<file path="src/rtl/store_pkg.sv">
// rtl/store_pkg.sv - shared funct3 codes, FSM state and completion status encodings for the store path
package store_pkg;

  localparam logic [2:0] F3_SB = 3'b000;
  localparam logic [2:0] F3_SH = 3'b001;
  localparam logic [2:0] F3_SW = 3'b010;

  localparam int TCNT_W = 8;

  typedef enum logic {
    ST_IDLE = 1'b0,
    ST_REQ  = 1'b1
  } state_e;

  typedef enum logic [1:0] {
    ERR_OK       = 2'b00,
    ERR_MISALIGN = 2'b01,
    ERR_ILLEGAL  = 2'b10,
    ERR_TIMEOUT  = 2'b11
  } err_e;

endpackage

</file>
<file path="src/rtl/store_lane_enc.sv">
// rtl/store_lane_enc.sv - combinational funct3/addr/wdata to byte-lane enables and replicated data
module store_lane_enc
  import store_pkg::*;
(
  input  logic [2:0]  funct3,
  input  logic [1:0]  addr_lo,
  input  logic [31:0] wdata,
  output logic [3:0]  dwe,
  output logic [31:0] dwdata,
  output logic        misaligned,
  output logic        illegal
);

  // Lane enables use the force-aligned offset; the misaligned flag lets the caller decide whether to trap.
  always_comb begin
    dwe        = 4'b0000;
    dwdata     = wdata;
    misaligned = 1'b0;
    illegal    = 1'b0;
    case (funct3)
      F3_SB: begin
        dwe    = 4'b0001 << addr_lo;
        dwdata = {4{wdata[7:0]}};
      end
      F3_SH: begin
        dwe        = 4'b0011 << {addr_lo[1], 1'b0};
        dwdata     = {2{wdata[15:0]}};
        misaligned = addr_lo[0];
      end
      F3_SW: begin
        dwe        = 4'b1111;
        dwdata     = wdata;
        misaligned = |addr_lo;
      end
      default: begin
        illegal = 1'b1;
      end
    endcase
  end

endmodule

</file>
<file path="src/rtl/store_unit.sv">
// rtl/store_unit.sv - S-type store to data-memory req/ack write port with timeout; STORE_MISALIGN_TRAP_EN traps misaligned stores
module store_unit
  import store_pkg::*;
#(
  parameter int TIMEOUT_CYCLES = 16,
  parameter int ADDR_W         = 32
) (
  input  logic              clk,
  input  logic              rst_n,
  input  logic              s_valid,
  output logic              s_ready,
  input  logic [2:0]        s_funct3,
  input  logic [ADDR_W-1:0] s_addr,
  input  logic [31:0]       s_wdata,
  output logic              s_done,
  output logic [1:0]        s_err,
  output logic              mem_req,
  input  logic              mem_ack,
  output logic [ADDR_W-1:0] daddr,
  output logic [3:0]        dwe,
  output logic [31:0]       dwdata
);

  localparam logic [TCNT_W-1:0] TCNT_LAST = TCNT_W'(TIMEOUT_CYCLES - 1);

  state_e              state_q, state_d;
  logic [ADDR_W-1:0]   daddr_q, daddr_d;
  logic [3:0]          dwe_q, dwe_d;
  logic [31:0]         dwdata_q, dwdata_d;
  logic                s_done_q, s_done_d;
  err_e                s_err_q, s_err_d;
  logic [TCNT_W-1:0]   tcnt_q, tcnt_d;

  logic [3:0]  enc_dwe;
  logic [31:0] enc_dwdata;
  logic        enc_misaligned;
  logic        enc_illegal;
  logic        trap_misalign;
  logic        accept;

  store_lane_enc u_enc (
    .funct3     (s_funct3),
    .addr_lo    (s_addr[1:0]),
    .wdata      (s_wdata),
    .dwe        (enc_dwe),
    .dwdata     (enc_dwdata),
    .misaligned (enc_misaligned),
    .illegal    (enc_illegal)
  );

`ifdef STORE_MISALIGN_TRAP_EN
  assign trap_misalign = enc_misaligned;
`else
  // Misaligned stores proceed force-aligned, so the flag has no consumer here.
  logic unused_misaligned;
  assign unused_misaligned = enc_misaligned;
  assign trap_misalign     = 1'b0;
`endif

  assign accept = s_valid && (state_q == ST_IDLE);

  always_comb begin
    state_d  = state_q;
    daddr_d  = daddr_q;
    dwe_d    = dwe_q;
    dwdata_d = dwdata_q;
    s_done_d = 1'b0;
    s_err_d  = ERR_OK;
    tcnt_d   = tcnt_q;

    case (state_q)
      ST_IDLE: begin
        if (accept) begin
          if (enc_illegal) begin
            s_done_d = 1'b1;
            s_err_d  = ERR_ILLEGAL;
          end else if (trap_misalign) begin
            s_done_d = 1'b1;
            s_err_d  = ERR_MISALIGN;
          end else begin
            state_d  = ST_REQ;
            daddr_d  = {s_addr[ADDR_W-1:2], 2'b00};
            dwe_d    = enc_dwe;
            dwdata_d = enc_dwdata;
            tcnt_d   = '0;
          end
        end
      end
      ST_REQ: begin
        // An ack in the last permitted cycle still completes the store.
        if (mem_ack) begin
          state_d  = ST_IDLE;
          dwe_d    = 4'b0000;
          s_done_d = 1'b1;
          s_err_d  = ERR_OK;
        end else if (tcnt_q == TCNT_LAST) begin
          state_d  = ST_IDLE;
          dwe_d    = 4'b0000;
          s_done_d = 1'b1;
          s_err_d  = ERR_TIMEOUT;
        end else begin
          tcnt_d = tcnt_q + TCNT_W'(1);
        end
      end
      default: begin
        state_d = ST_IDLE;
        dwe_d   = 4'b0000;
      end
    endcase
  end

  always_ff @(posedge clk or negedge rst_n) begin
    if (!rst_n) begin
      state_q  <= ST_IDLE;
      daddr_q  <= '0;
      dwe_q    <= 4'b0000;
      dwdata_q <= 32'h0;
      s_done_q <= 1'b0;
      s_err_q  <= ERR_OK;
      tcnt_q   <= '0;
    end else begin
      state_q  <= state_d;
      daddr_q  <= daddr_d;
      dwe_q    <= dwe_d;
      dwdata_q <= dwdata_d;
      s_done_q <= s_done_d;
      s_err_q  <= s_err_d;
      tcnt_q   <= tcnt_d;
    end
  end

  assign s_ready = (state_q == ST_IDLE);
  assign mem_req = (state_q == ST_REQ);
  assign daddr   = daddr_q;
  assign dwe     = dwe_q;
  assign dwdata  = dwdata_q;
  assign s_done  = s_done_q;
  assign s_err   = s_err_q;

endmodule

</file>
<file path="config.mk">
export PLATFORM = ihp-sg13g2
export DESIGN_NAME = store_unit
export DESIGN_NICKNAME = d
export VERILOG_FILES = /design/src/rtl/store_pkg.sv /design/src/rtl/store_lane_enc.sv /design/src/rtl/store_unit.sv
export SDC_FILE = /design/constraint.sdc
export NUM_CORES = 1
export LEC_CHECK = 0
export ABC_AREA = 1
export BUFFER_PORTS_ARGS = -buffer_cell sg13g2_buf_4
export CELL_PAD_IN_SITES_DETAIL_PLACEMENT = 1
export CELL_PAD_IN_SITES_GLOBAL_PLACEMENT = 1
export CORE_MARGIN = 24
export CORE_UTILIZATION = 39
export DETAILED_ROUTE_END_ITERATION = 6
export PLACE_DENSITY = 0.91
export SLEW_MARGIN = 20
export SYNTH_ARGS = -nofsm -noshare
export SYNTH_HDL_FRONTEND = slang
export SYNTH_SLANG_ARGS = --single-unit
</file>
<file path="constraint.sdc">
create_clock -name clk -period 1 [get_ports clk]
set_input_delay 0.05 -clock clk [delete_from_list [all_inputs] [get_ports clk]]
set_output_delay 0.05 -clock clk [all_outputs]
set_load 0.02 [all_outputs]
</file>
==> results of run 1 <==
==> stage by stage <==
| stage | instance area [sq um] | power (mW) | hold slack [ns] | setup WS, ns |
|---|---|---|---|---|
| global placement | 8590 | 10.6 | 0.195 | 0.0582 |
| CTS | 9930 | 13.1 | 0.0000618 | 0.0126 |
| global route | 10100 | 13.9 | 0.00502 | -0.0946 |
| floorplan | 6270 | 8.40 | 0.106 | 0.0226 |
| finish | 10100 | 13.3 | 0.0113 | -0.0150 |
| detailed placement | 8590 | 10.8 | 0.195 | -0.0496 |
==> timing repair <==
| action | CTS | global route |
|---|---|---|
| setup buffers | 0 | 10 |
| pin swaps | 1 | 11 |
| hold buffers | 56 | 3 |
| cloned | 0 | 0 |
| endpoints found under the hold margin | 58 | 4 |
| endpoints found under the setup margin | 7 | 40 |
| resized for setup | 6 | 21 |
==> worst paths after layout <==
kind,end,cells past startpoint,startpoint
setup / recovery,tcnt_q[4],7,mem_req
hold / removal,dwdata[23],4,s_wdata[23]
setup reg to reg,tcnt_q[4],7,mem_req
hold reg to reg,tcnt_q[2],2,tcnt_q[2]
max in group asynchronous,daddr[26],4,rst_n
min in group asynchronous,dwe[0],2,rst_n
==> power groups by stage <==
stage | Sequential, mW | Clock [mW] | Combinational [mW]
2_1_floorplan | 7.27 | 0 | 1.13
3_3_place_gp | 6.66 | 0 | 3.98
3_5_place_dp | 6.69 | 0 | 4.15
4_1_cts | 6.67 | 2.06 | 4.34
5_1_grt | 6.84 | 2.20 | 4.84
6_report | 6.73 | 2.05 | 4.55
==> kinds of logic after synthesis <==
kind of cell / share of synthesized area, %
AO/OA/AOI/OAI: 10.8
buffers and inverters: 6.46
other: 0.116
AND/OR/NAND/NOR: 10.6
flip-flops: 61.0
multiplexers: 11.0
==> worst max-delay path, stage by stage (launching register included) <==
cell      delay, ns
dfrbpq_2       0.21
nor2b_2        0.07
nand2_2        0.06
nand2_1        0.07
nand3_1        0.17
buf_2          0.14
buf_1          0.07
o21ai_1        0.09
==> routing by layer <==
metal	global-route usage (%)	up-vias	wire, microns
Metal1	-	1680	-
Metal2	24.4	1643	12100
Metal3	12.7	71	8200
Metal4	0	0	466
Metal5	0	-	0
==> final cells by class <==
type,count,area [sq um]
fill,913,5180
multi-input combinational,191,2070
clock buffer,17,392
sequential,78,3830
tie,2,14.5
timing repair buffer,260,3600
inverter,41,234
clock inverter,2,10.9
==> registers in the layout, indices dropped and copies added (netlist names) <==
signal and cells:
dwe 4, mem_req 1, tcnt_q 8, s_done 1, daddr 30, s_err 2
dwdata 32
==> layout by cell type, fill, tap and decap left out, drive strengths merged <==
master       instances
buf                218
dfrbpq              78
dlygate4sd3         59
nand2               49
inv                 43
mux2                38
o21ai               27
a22oi               21
a21oi               20
nor2                20
nor2b                5
nand3                3
nor3                 3
nand2b               2
a21o                 2
tielo                2
nand3b               1
==> impl_metrics.toml, run 1 <==
[status]
outcome = "complete, but fails checks"
violations = "max-fanout violations, negative setup slack"

[cts]
clk_latency_ns = 0.33
clk_path_buf_depth = 2
cts_root_buf = "buf_4"
htreeDepth = 4
cts.clk_slew.worst_paths_ns = 0.04
tritoncts = "built"
cts_buffers = 17
cts_sinks = 78

[synthesis]
synth_cell_types = 24
synthCells = 328
ys_seq_area_share_pct = 61.0
synth_common_cells = "dfrbpq_1 (78), nand2_1 (45), inv_1 (40)"
synth_most_common_cell = "dfrbpq_1"
synthFlopType = "dfrbpq_1"
ys_seq_elements = 78
synth_area_per_cell_sq_um = 19.1
ys_top_cells_by_area = "dfrbpq_1 (61%), mux2_1 (11%), nand2_1 (5.2%)"
synth_top_area_cell = "dfrbpq_1"
synth_warnings = 1
syn-cell-area_sq_um = 6270
synth.top_cell.area_share_pct = 61.0

[route]
viasPerCell = 5.74
wirelength_microns = 20700
drc_errors = 0
postRouteAntennaNets = 0
num_vias = 3394
drt_iter0_markers = 163
first_pass_iters = 4
wire_per_inst_microns = 35.1

[power_and_ir_drop]
p_int_mw = 9.67
power.density_nw_per_um2 = 1310
p_seq_share_pct = 50.5
p_sw_mw = 3.66
clock_power_share_pct = 15.4
p_comb_share_pct = 34.1
sw_frac_of_total_pct = 27.5
peakVddDrop_v = 0.0196
power.static_leakage_nw = 366

[sta]
drv_fanout = 1
max_freq_mhz = 985
grt_setup_unrepaired = "true"
worst_slack_ns = -0.0150
hold_viol_final = 0
fin_crit_sh_pct = 102
finalClockSkew_ns = 0.00269
period_minus_slack_ns = 1.02
worst_pin_slew_ns = 0.225
relSlewSlack_pct = 91.0
tns_ns = -0.0183
setup_violations = 2
maxSlewViolCount = 0

[critical_path]
ff2ff_setup_slack_ns = -0.02
start_kind = "flop"
worstSetupPathType = "reg -> reg"
critPathRequiredTime_ns = 1.20
cp-end-kind = "flop"
crit_fanout = 4
worstPathArrival_ns = 1.21

[floorplan]
die-area_sq_um = 30500
row_count = 32
die_h_microns = 175
start_util_pct = 40.9
taps = 0
num_io_pins = 144
core-area_sq_um = 15300
dieWidth_microns = 175

[placement]
numPortBuffers = 141
gp_congestion = 0.596
dp_hpwl_microns = 14400
dp.cells = 503

[global_route]
grt_max_degree = 17
grt_overflow = 0
first_global_vias = 3691
grt_first_pass_wirelength_microns = 30100
grt_antenna_before_repair = 0
grtUsageTotal_pct = 8.94

[layout]
layout-drive-gt1-share_pct = 35.2
post-route-util_pct = 66.2
fin_cells = 591
final_nets = 662
diodes = 0
areaGrowthSynthToFinish_pct = 61.9

[hold_path]
min_path_type = "in -> reg"

[flow_run]
drv_cap = 0
Note: power is estimated with default switching activity, not from simulation.
==> inputs of run 2 (changes only) <==
--- a/config.mk
+++ b/config.mk
@@ -13,6 +13,7 @@
 export CORE_UTILIZATION = 39
 export DETAILED_ROUTE_END_ITERATION = 6
 export PLACE_DENSITY = 0.91
+export RECOVER_POWER = 50
 export SLEW_MARGIN = 20
 export SYNTH_ARGS = -nofsm -noshare
 export SYNTH_HDL_FRONTEND = slang
==> run 2 against run 1 <==
The run still ends with max-fanout violations, negative setup slack unresolved. Final area decreased by 2.4%. Sequential power about the same. Sequential share of layout area increased by 0.95 points. Critical path depth unchanged. Setup slack improved by 0.0025 ns. Wire length decreased by 0.19%. Combinational power decreased by 7.3%.
==> impl_metrics.toml, run 2 (synthesis gave the netlist of run 1 again) <==
[sta]
finalClockSkew_ns = 0.00271
grt_setup_unrepaired = "true"
worst_slack_ns = -0.0126
max_freq_mhz = 988
drv_fanout = 1
relSlewSlack_pct = 90.9
hold_viol_final = 0
maxSlewViolCount = 0
setup_violations = 2
worst_pin_slew_ns = 0.229
period_minus_slack_ns = 1.01
fin_crit_sh_pct = 101

[placement]
numPortBuffers = 141
dpl_worst_slack_ns = -0.0496
place_area_sq_um = 8590
gp_congestion = 0.596
dp_hpwl_microns = 14400

[hold_path]
min_to = "dwdata[23]"
min_path_type = "in -> reg"
whs_path_depth = 4
min-delay-start = "s_wdata[23]"

[floorplan]
num_io_pins = 144
taps = 0
start_util_pct = 40.9
row_count = 32
die_h_microns = 175
die-area_sq_um = 30500
core-area_sq_um = 15300
dieWidth_microns = 175

[global_route]
grt_max_degree = 17
grt_antenna_before_repair = 0
first_global_vias = 3691
grtUsageTotal_pct = 8.94
grt_overflow = 0
grt_first_pass_wirelength_microns = 30100

[route]
num_vias = 3422
first_pass_iters = 4
viasPerCell = 5.79
wirelength_microns = 20700
drt_iter0_markers = 148
postRouteAntennaNets = 0
wire_per_inst_microns = 35.0
drc_errors = 0

[power_and_ir_drop]
power.total_mw = 13.0
power.density_nw_per_um2 = 1310
peakVddDrop_v = 0.0179
power.static_leakage_nw = 373

[critical_path]
ff2ff_setup_slack_ns = -0.01
start_kind = "flop"
cp-end-kind = "flop"
critPathRequiredTime_ns = 1.20
critPathBufInv = 2
crit_chain = "nor2b_2 > nand2_2 > nand2_1 > nand3_1 > buf_2 > buf_1 > o21ai_1"
r2r_start = "mem_req"
reg2reg_to = "tcnt_q[4]"
crit_family = "simple AND/OR/NAND/NOR gates"
crit_fanout = 4
cp_slowest_cell = "dfrbpq_2"
worstSetupPathType = "reg -> reg"
max_stage_delay_ns = 0.21
reg2reg_depth = 7
worstPathArrival_ns = 1.21

[cts]
htreeDepth = 4
tritoncts = "built"
clk_latency_ns = 0.33
cts_root_buf = "buf_4"
cts_sinks = 78
clk_path_buf_depth = 2
cts_buffers = 17
cts.clk_slew.worst_paths_ns = 0.03

[layout]
layout_common_cells = "buf_4 (117), dfrbpq_1 (72), buf_1 (71)"
layout-drive-gt1-share_pct = 29.1
areaGrowthSynthToFinish_pct = 57.9
diodes = 0
final_nets = 662
largest_reg_flops = 32
postLayoutCellArea_sq_um = 9900
final_common_cell = "buf_4"

[status]
outcome = "complete, but fails checks"
violations = "max-fanout violations, negative setup slack"

[flow_run]
drv_cap = 0
[run 2: cell count changes in the layout (fill, tap and decap cells not counted)]
cell   previous run  this run
buf_8            21        20
buf_4           148       117
buf_2            14        10
buf_1            35        71
[run 2: timing repair]
| item | CTS | global route |
|---|---|---|
| setup buffers | 0 | 10 |
| gates resized for setup | 6 | 21 |
| pin swaps | 1 | 11 |
| hold buffers | 56 | 3 |
| gates cloned | 0 | 0 |
| endpoints found under the setup margin | 7 | 40 |
| endpoints found under the hold margin | 58 | 4 |
[run 2: worst max-delay path by stage]
stage                             to         from  depth (start not counted)  slack (ns)
final                      tcnt_q[4]      mem_req                          7       -0.01
after global routing       tcnt_q[7]    tcnt_q[7]                          9       -0.09
after global placement    dwdata[26]  s_funct3[2]                          7        0.06
after floorplan            daddr[10]      mem_req                          6        0.02
after CTS                   daddr[2]      mem_req                          6        0.01
after detailed placement   tcnt_q[1]      mem_req                          7       -0.05
[run 2: layout make-up]
| class | instances | area, sq um |
|---|---|---|
| Tie cell | 2 | 14.5 |
| Fill cell | 935 | 5430 |
| Clock buffer | 17 | 392 |
| Timing Repair Buffer | 260 | 3350 |
| Inverter | 41 | 234 |
| Multi-Input combinational cell | 191 | 2070 |
| Clock inverter | 2 | 10.9 |
| Sequential cell | 78 | 3830 |
[run 2: report_power, final]
part           switching [mW]  total [mW]  internal [mW]
clock                   0.836        2.05           1.21
sequential              0.590        6.70           6.11
combinational            2.20        4.22           2.01
[run 2: through the flow]
| stage | setup TNS (ns) | util [%] | hold slack [ns] | instances |
|---|---|---|---|---|
| 2_1_floorplan | 0 | - | 0.106 | 329 |
| 3_3_place_gp | 0 | 56.1 | 0.195 | 503 |
| 3_5_place_dp | -0.212 | 56.1 | 0.195 | 503 |
| 4_1_cts | 0 | 64.8 | 0.0000618 | 578 |
| 5_1_grt | -0.842 | 64.6 | 0.00502 | 591 |
| 6_report | -0.0167 | 64.6 | 0.0116 | 591 |
[run 2: layer usage]
layer,up-vias,wire [microns],global-route usage [%]
Metal2,1681,12000,24.4
Metal3,60,8220,12.7
Metal5,-,0,0
Metal1,1681,-,-
Metal4,0,440,0
[run 2: tightest hold or removal path: cells and delay by family]
kind	cells	cell delay, ns
compound gates	1	0.05
mux	1	0.11
buf+inv	1	0.06
simple gates	1	0.04
==> inputs of run 3 (changes only) <==
--- a/config.mk
+++ b/config.mk
@@ -5,14 +5,15 @@
 export SDC_FILE = /design/constraint.sdc
 export NUM_CORES = 1
 export LEC_CHECK = 0
-export ABC_AREA = 1
+export ABC_AREA = 0
 export BUFFER_PORTS_ARGS = -buffer_cell sg13g2_buf_4
 export CELL_PAD_IN_SITES_DETAIL_PLACEMENT = 1
 export CELL_PAD_IN_SITES_GLOBAL_PLACEMENT = 1
 export CORE_MARGIN = 24
-export CORE_UTILIZATION = 39
+export CORE_UTILIZATION = 41
 export DETAILED_ROUTE_END_ITERATION = 6
-export PLACE_DENSITY = 0.91
+export HOLD_SLACK_MARGIN = 0.03
+export PLACE_DENSITY = 0.92
 export RECOVER_POWER = 50
 export SLEW_MARGIN = 20
 export SYNTH_ARGS = -nofsm -noshare
==> run 3 against run 2 <==
The flow still finishes with violations (max-fanout violations, negative setup slack). Flip-flop and latch count unchanged. Wire length up 2.0%. Count of clock-buffer cells in the layout unchanged. Hold slack better by 0.019 ns. Power down 24%. Sequential power down 19%. Sequential share of layout area down 1.7 points. Final cell count down 7.4%. Die area down 1.5%. Via count down 5.6%. Critical path type unchanged. Highest routed layer is now Metal5.
==> impl_metrics.toml, run 3 <==
[global_route]
first_global_vias = 3444
grt_first_pass_wirelength_microns = 30000
grt_overflow = 0
grtUsageTotal_pct = 9.11
grt_max_degree = 17
grt_antenna_before_repair = 0

[cts]
clk_latency_ns = 0.33
clk_path_buf_depth = 2
cts_sinks = 78
htreeDepth = 4
cts_root_buf = "buf_4"
cts_buffers = 17
cts.clk_slew.worst_paths_ns = 0.03
tritoncts = "built"

[floorplan]
taps = 0
die_h_microns = 173
die-area_sq_um = 30100
core-area_sq_um = 15200
start_util_pct = 42.6
dieWidth_microns = 173
row_count = 32
num_io_pins = 144

[critical_path]
reg2reg_depth = 5
critPathRequiredTime_ns = 1.20
ff2ff_setup_slack_ns = -0.003
max_stage_delay_ns = 0.19
critPathBufInv = 3
worstPathArrival_ns = 1.21
crit_family = "buffers and inverters"
crit_fanout = 8
cp_slowest_cell = "dfrbpq_2"
start_kind = "flop"
crit_chain = "nor4_2 > buf_2 > buf_8 > buf_16 > mux2_1"
worstSetupPathType = "reg -> reg"
cp-end-kind = "flop"
r2r_start = "mem_req"
reg2reg_to = "daddr[16]"

[hold_path]
whs_path_depth = 4
min-delay-start = "s_wdata[29]"
min_path_type = "in -> reg"
min_to = "dwdata[29]"

[sta]
setup_violations = 2
hold_viol_final = 0
finalClockSkew_ns = 0.00552
maxSlewViolCount = 0
grt_setup_unrepaired = "true"
relSlewSlack_pct = 90.9
max_freq_mhz = 997
period_minus_slack_ns = 1.00
drv_fanout = 1
worst_slack_ns = -0.00276
worst_pin_slew_ns = 0.229
tns_ns = -0.00511
fin_hold_ws_ns = 0.0306
fin_crit_sh_pct = 100

[layout]
areaGrowthSynthToFinish_pct = 60.5
layout-drive-gt1-share_pct = 32.4
multi_input_area_sq_um = 2420
largest_reg_flops = 32
final_nets = 618
seq_area_sq_um = 3830
post-route-util_pct = 68.3
postLayoutCellArea_sq_um = 10400
diodes = 0
final_common_cell = "buf_4"
fillCellCount = 854
layout_common_cells = "buf_4 (111), mux2_1 (83), dfrbpq_1 (73)"

[power_and_ir_drop]
peakVddDrop_v = 0.0121
power.total_mw = 9.82
power.density_nw_per_um2 = 948
power.static_leakage_nw = 354

[route]
drc_errors = 0
wire_per_inst_microns = 38.6
wirelength_microns = 21100
viasPerCell = 5.90
postRouteAntennaNets = 0
num_vias = 3229
drt_iter0_markers = 205
first_pass_iters = 4

[synthesis]
synth_common_cells = "mux2_1 (83), dfrbpq_1 (78), a21oi_1 (26)"
syn-cell-area_sq_um = 6450
synth.top_cell.area_share_pct = 59.2
ys_seq_area_share_pct = 59.2
synth_warnings = 1
ys_seq_elements = 78
synth_cell_types = 27
synth_most_common_cell = "mux2_1"
synthCells = 271
synth_top_area_cell = "dfrbpq_1"
synth_area_per_cell_sq_um = 23.8
ys_top_cells_by_area = "dfrbpq_1 (59%), mux2_1 (23%), a21oi_1 (3.7%)"
synthFlopType = "dfrbpq_1"

[placement]
dp_hpwl_microns = 13800
gp_congestion = 0.581
numPortBuffers = 141
place_area_sq_um = 8830

[status]
violations = "max-fanout violations, negative setup slack"
outcome = "complete, but fails checks"

[flow_run]
drv_cap = 0
[run 3: changes by cell type after synthesis, sizes merged, moves of 4 or more]
cell   before  now
a21oi      20   26
a22oi      21    0
inv        41    5
mux2       38   83
nand2      49    3
nor2b       5    9
o21ai      27    3
[run 3: cell type report]
cell class	instances	share of cell area, %
tie	2	0.140
multi-input combinational	173	23.4
clock buffer	17	3.78
timing repair buffer	270	35.4
sequential	78	37.0
inverter	5	0.263
clock inverter	2	0.105
[run 3: worst min-delay path, stage by stage]
cell and delay [ns]:
buf_4 0.06, nor2_1 0.06, a21oi_1 0.05, mux2_1 0.11
[run 3: cell families (layout without fill, tap and decap cells)]
kind of cell / after synthesis / after routing / synth area share [%]
muxes: 83 / 83 / 23.3
other: 1 / 2 / 0.112
buffers and inverters: 19 / 294 / 4.16
AOI/OAI and AO/OA: 29 / 29 / 4.08
DFF: 78 / 78 / 59.2
xor gates and xnor gates: 2 / 2 / 0.450
and+or+nand+nor: 59 / 59 / 8.63
[run 3: metal layers]
metal   GRT usage, %  share of wire (%)  vias up  wire (microns)
Metal2          25.9                 61     1574           12900
Metal1             -                  -     1571               -
Metal4         0.612                3.8        3             803
Metal5             0               0.14        -              29
Metal3          11.7                 35       81            7360
[run 3: per-stage QoR]
step,setup WS (ns),instances
2_1_floorplan,0.0158,272
3_3_place_gp,0.00244,454
3_5_place_dp,-0.0891,454
4_1_cts,0.00473,539
5_1_grt,-0.0656,547
6_report,-0.00276,547
[run 3: how the worst max path moves through the flow]
stage,start,slack [ns],cells after the start,end
after floorplan,mem_req,0.02,4,tcnt_q[7]
after global placement,mem_req,0.002,4,daddr[9]
after detailed placement,mem_req,-0.09,4,daddr[16]
after CTS,tcnt_q[1],0.005,6,dwe[2]
after global routing,mem_req,-0.07,5,daddr[16]
final,mem_req,-0.003,5,daddr[16]
[run 3: power breakdown]
group | switching, mW | internal, mW
clock | 0.861 | 1.21
sequential | 0.308 | 5.11
combinational | 1.09 | 1.25
[run 3: timing repair]
item / in CTS / in global routing
hold buffers: 62 / 1
gates resized for setup: 4 / 35
pin swaps: 4 / 9
endpoints found under the setup margin: 46 / 46
endpoints found under the hold margin: 63 / 5
setup buffers: 4 / 10
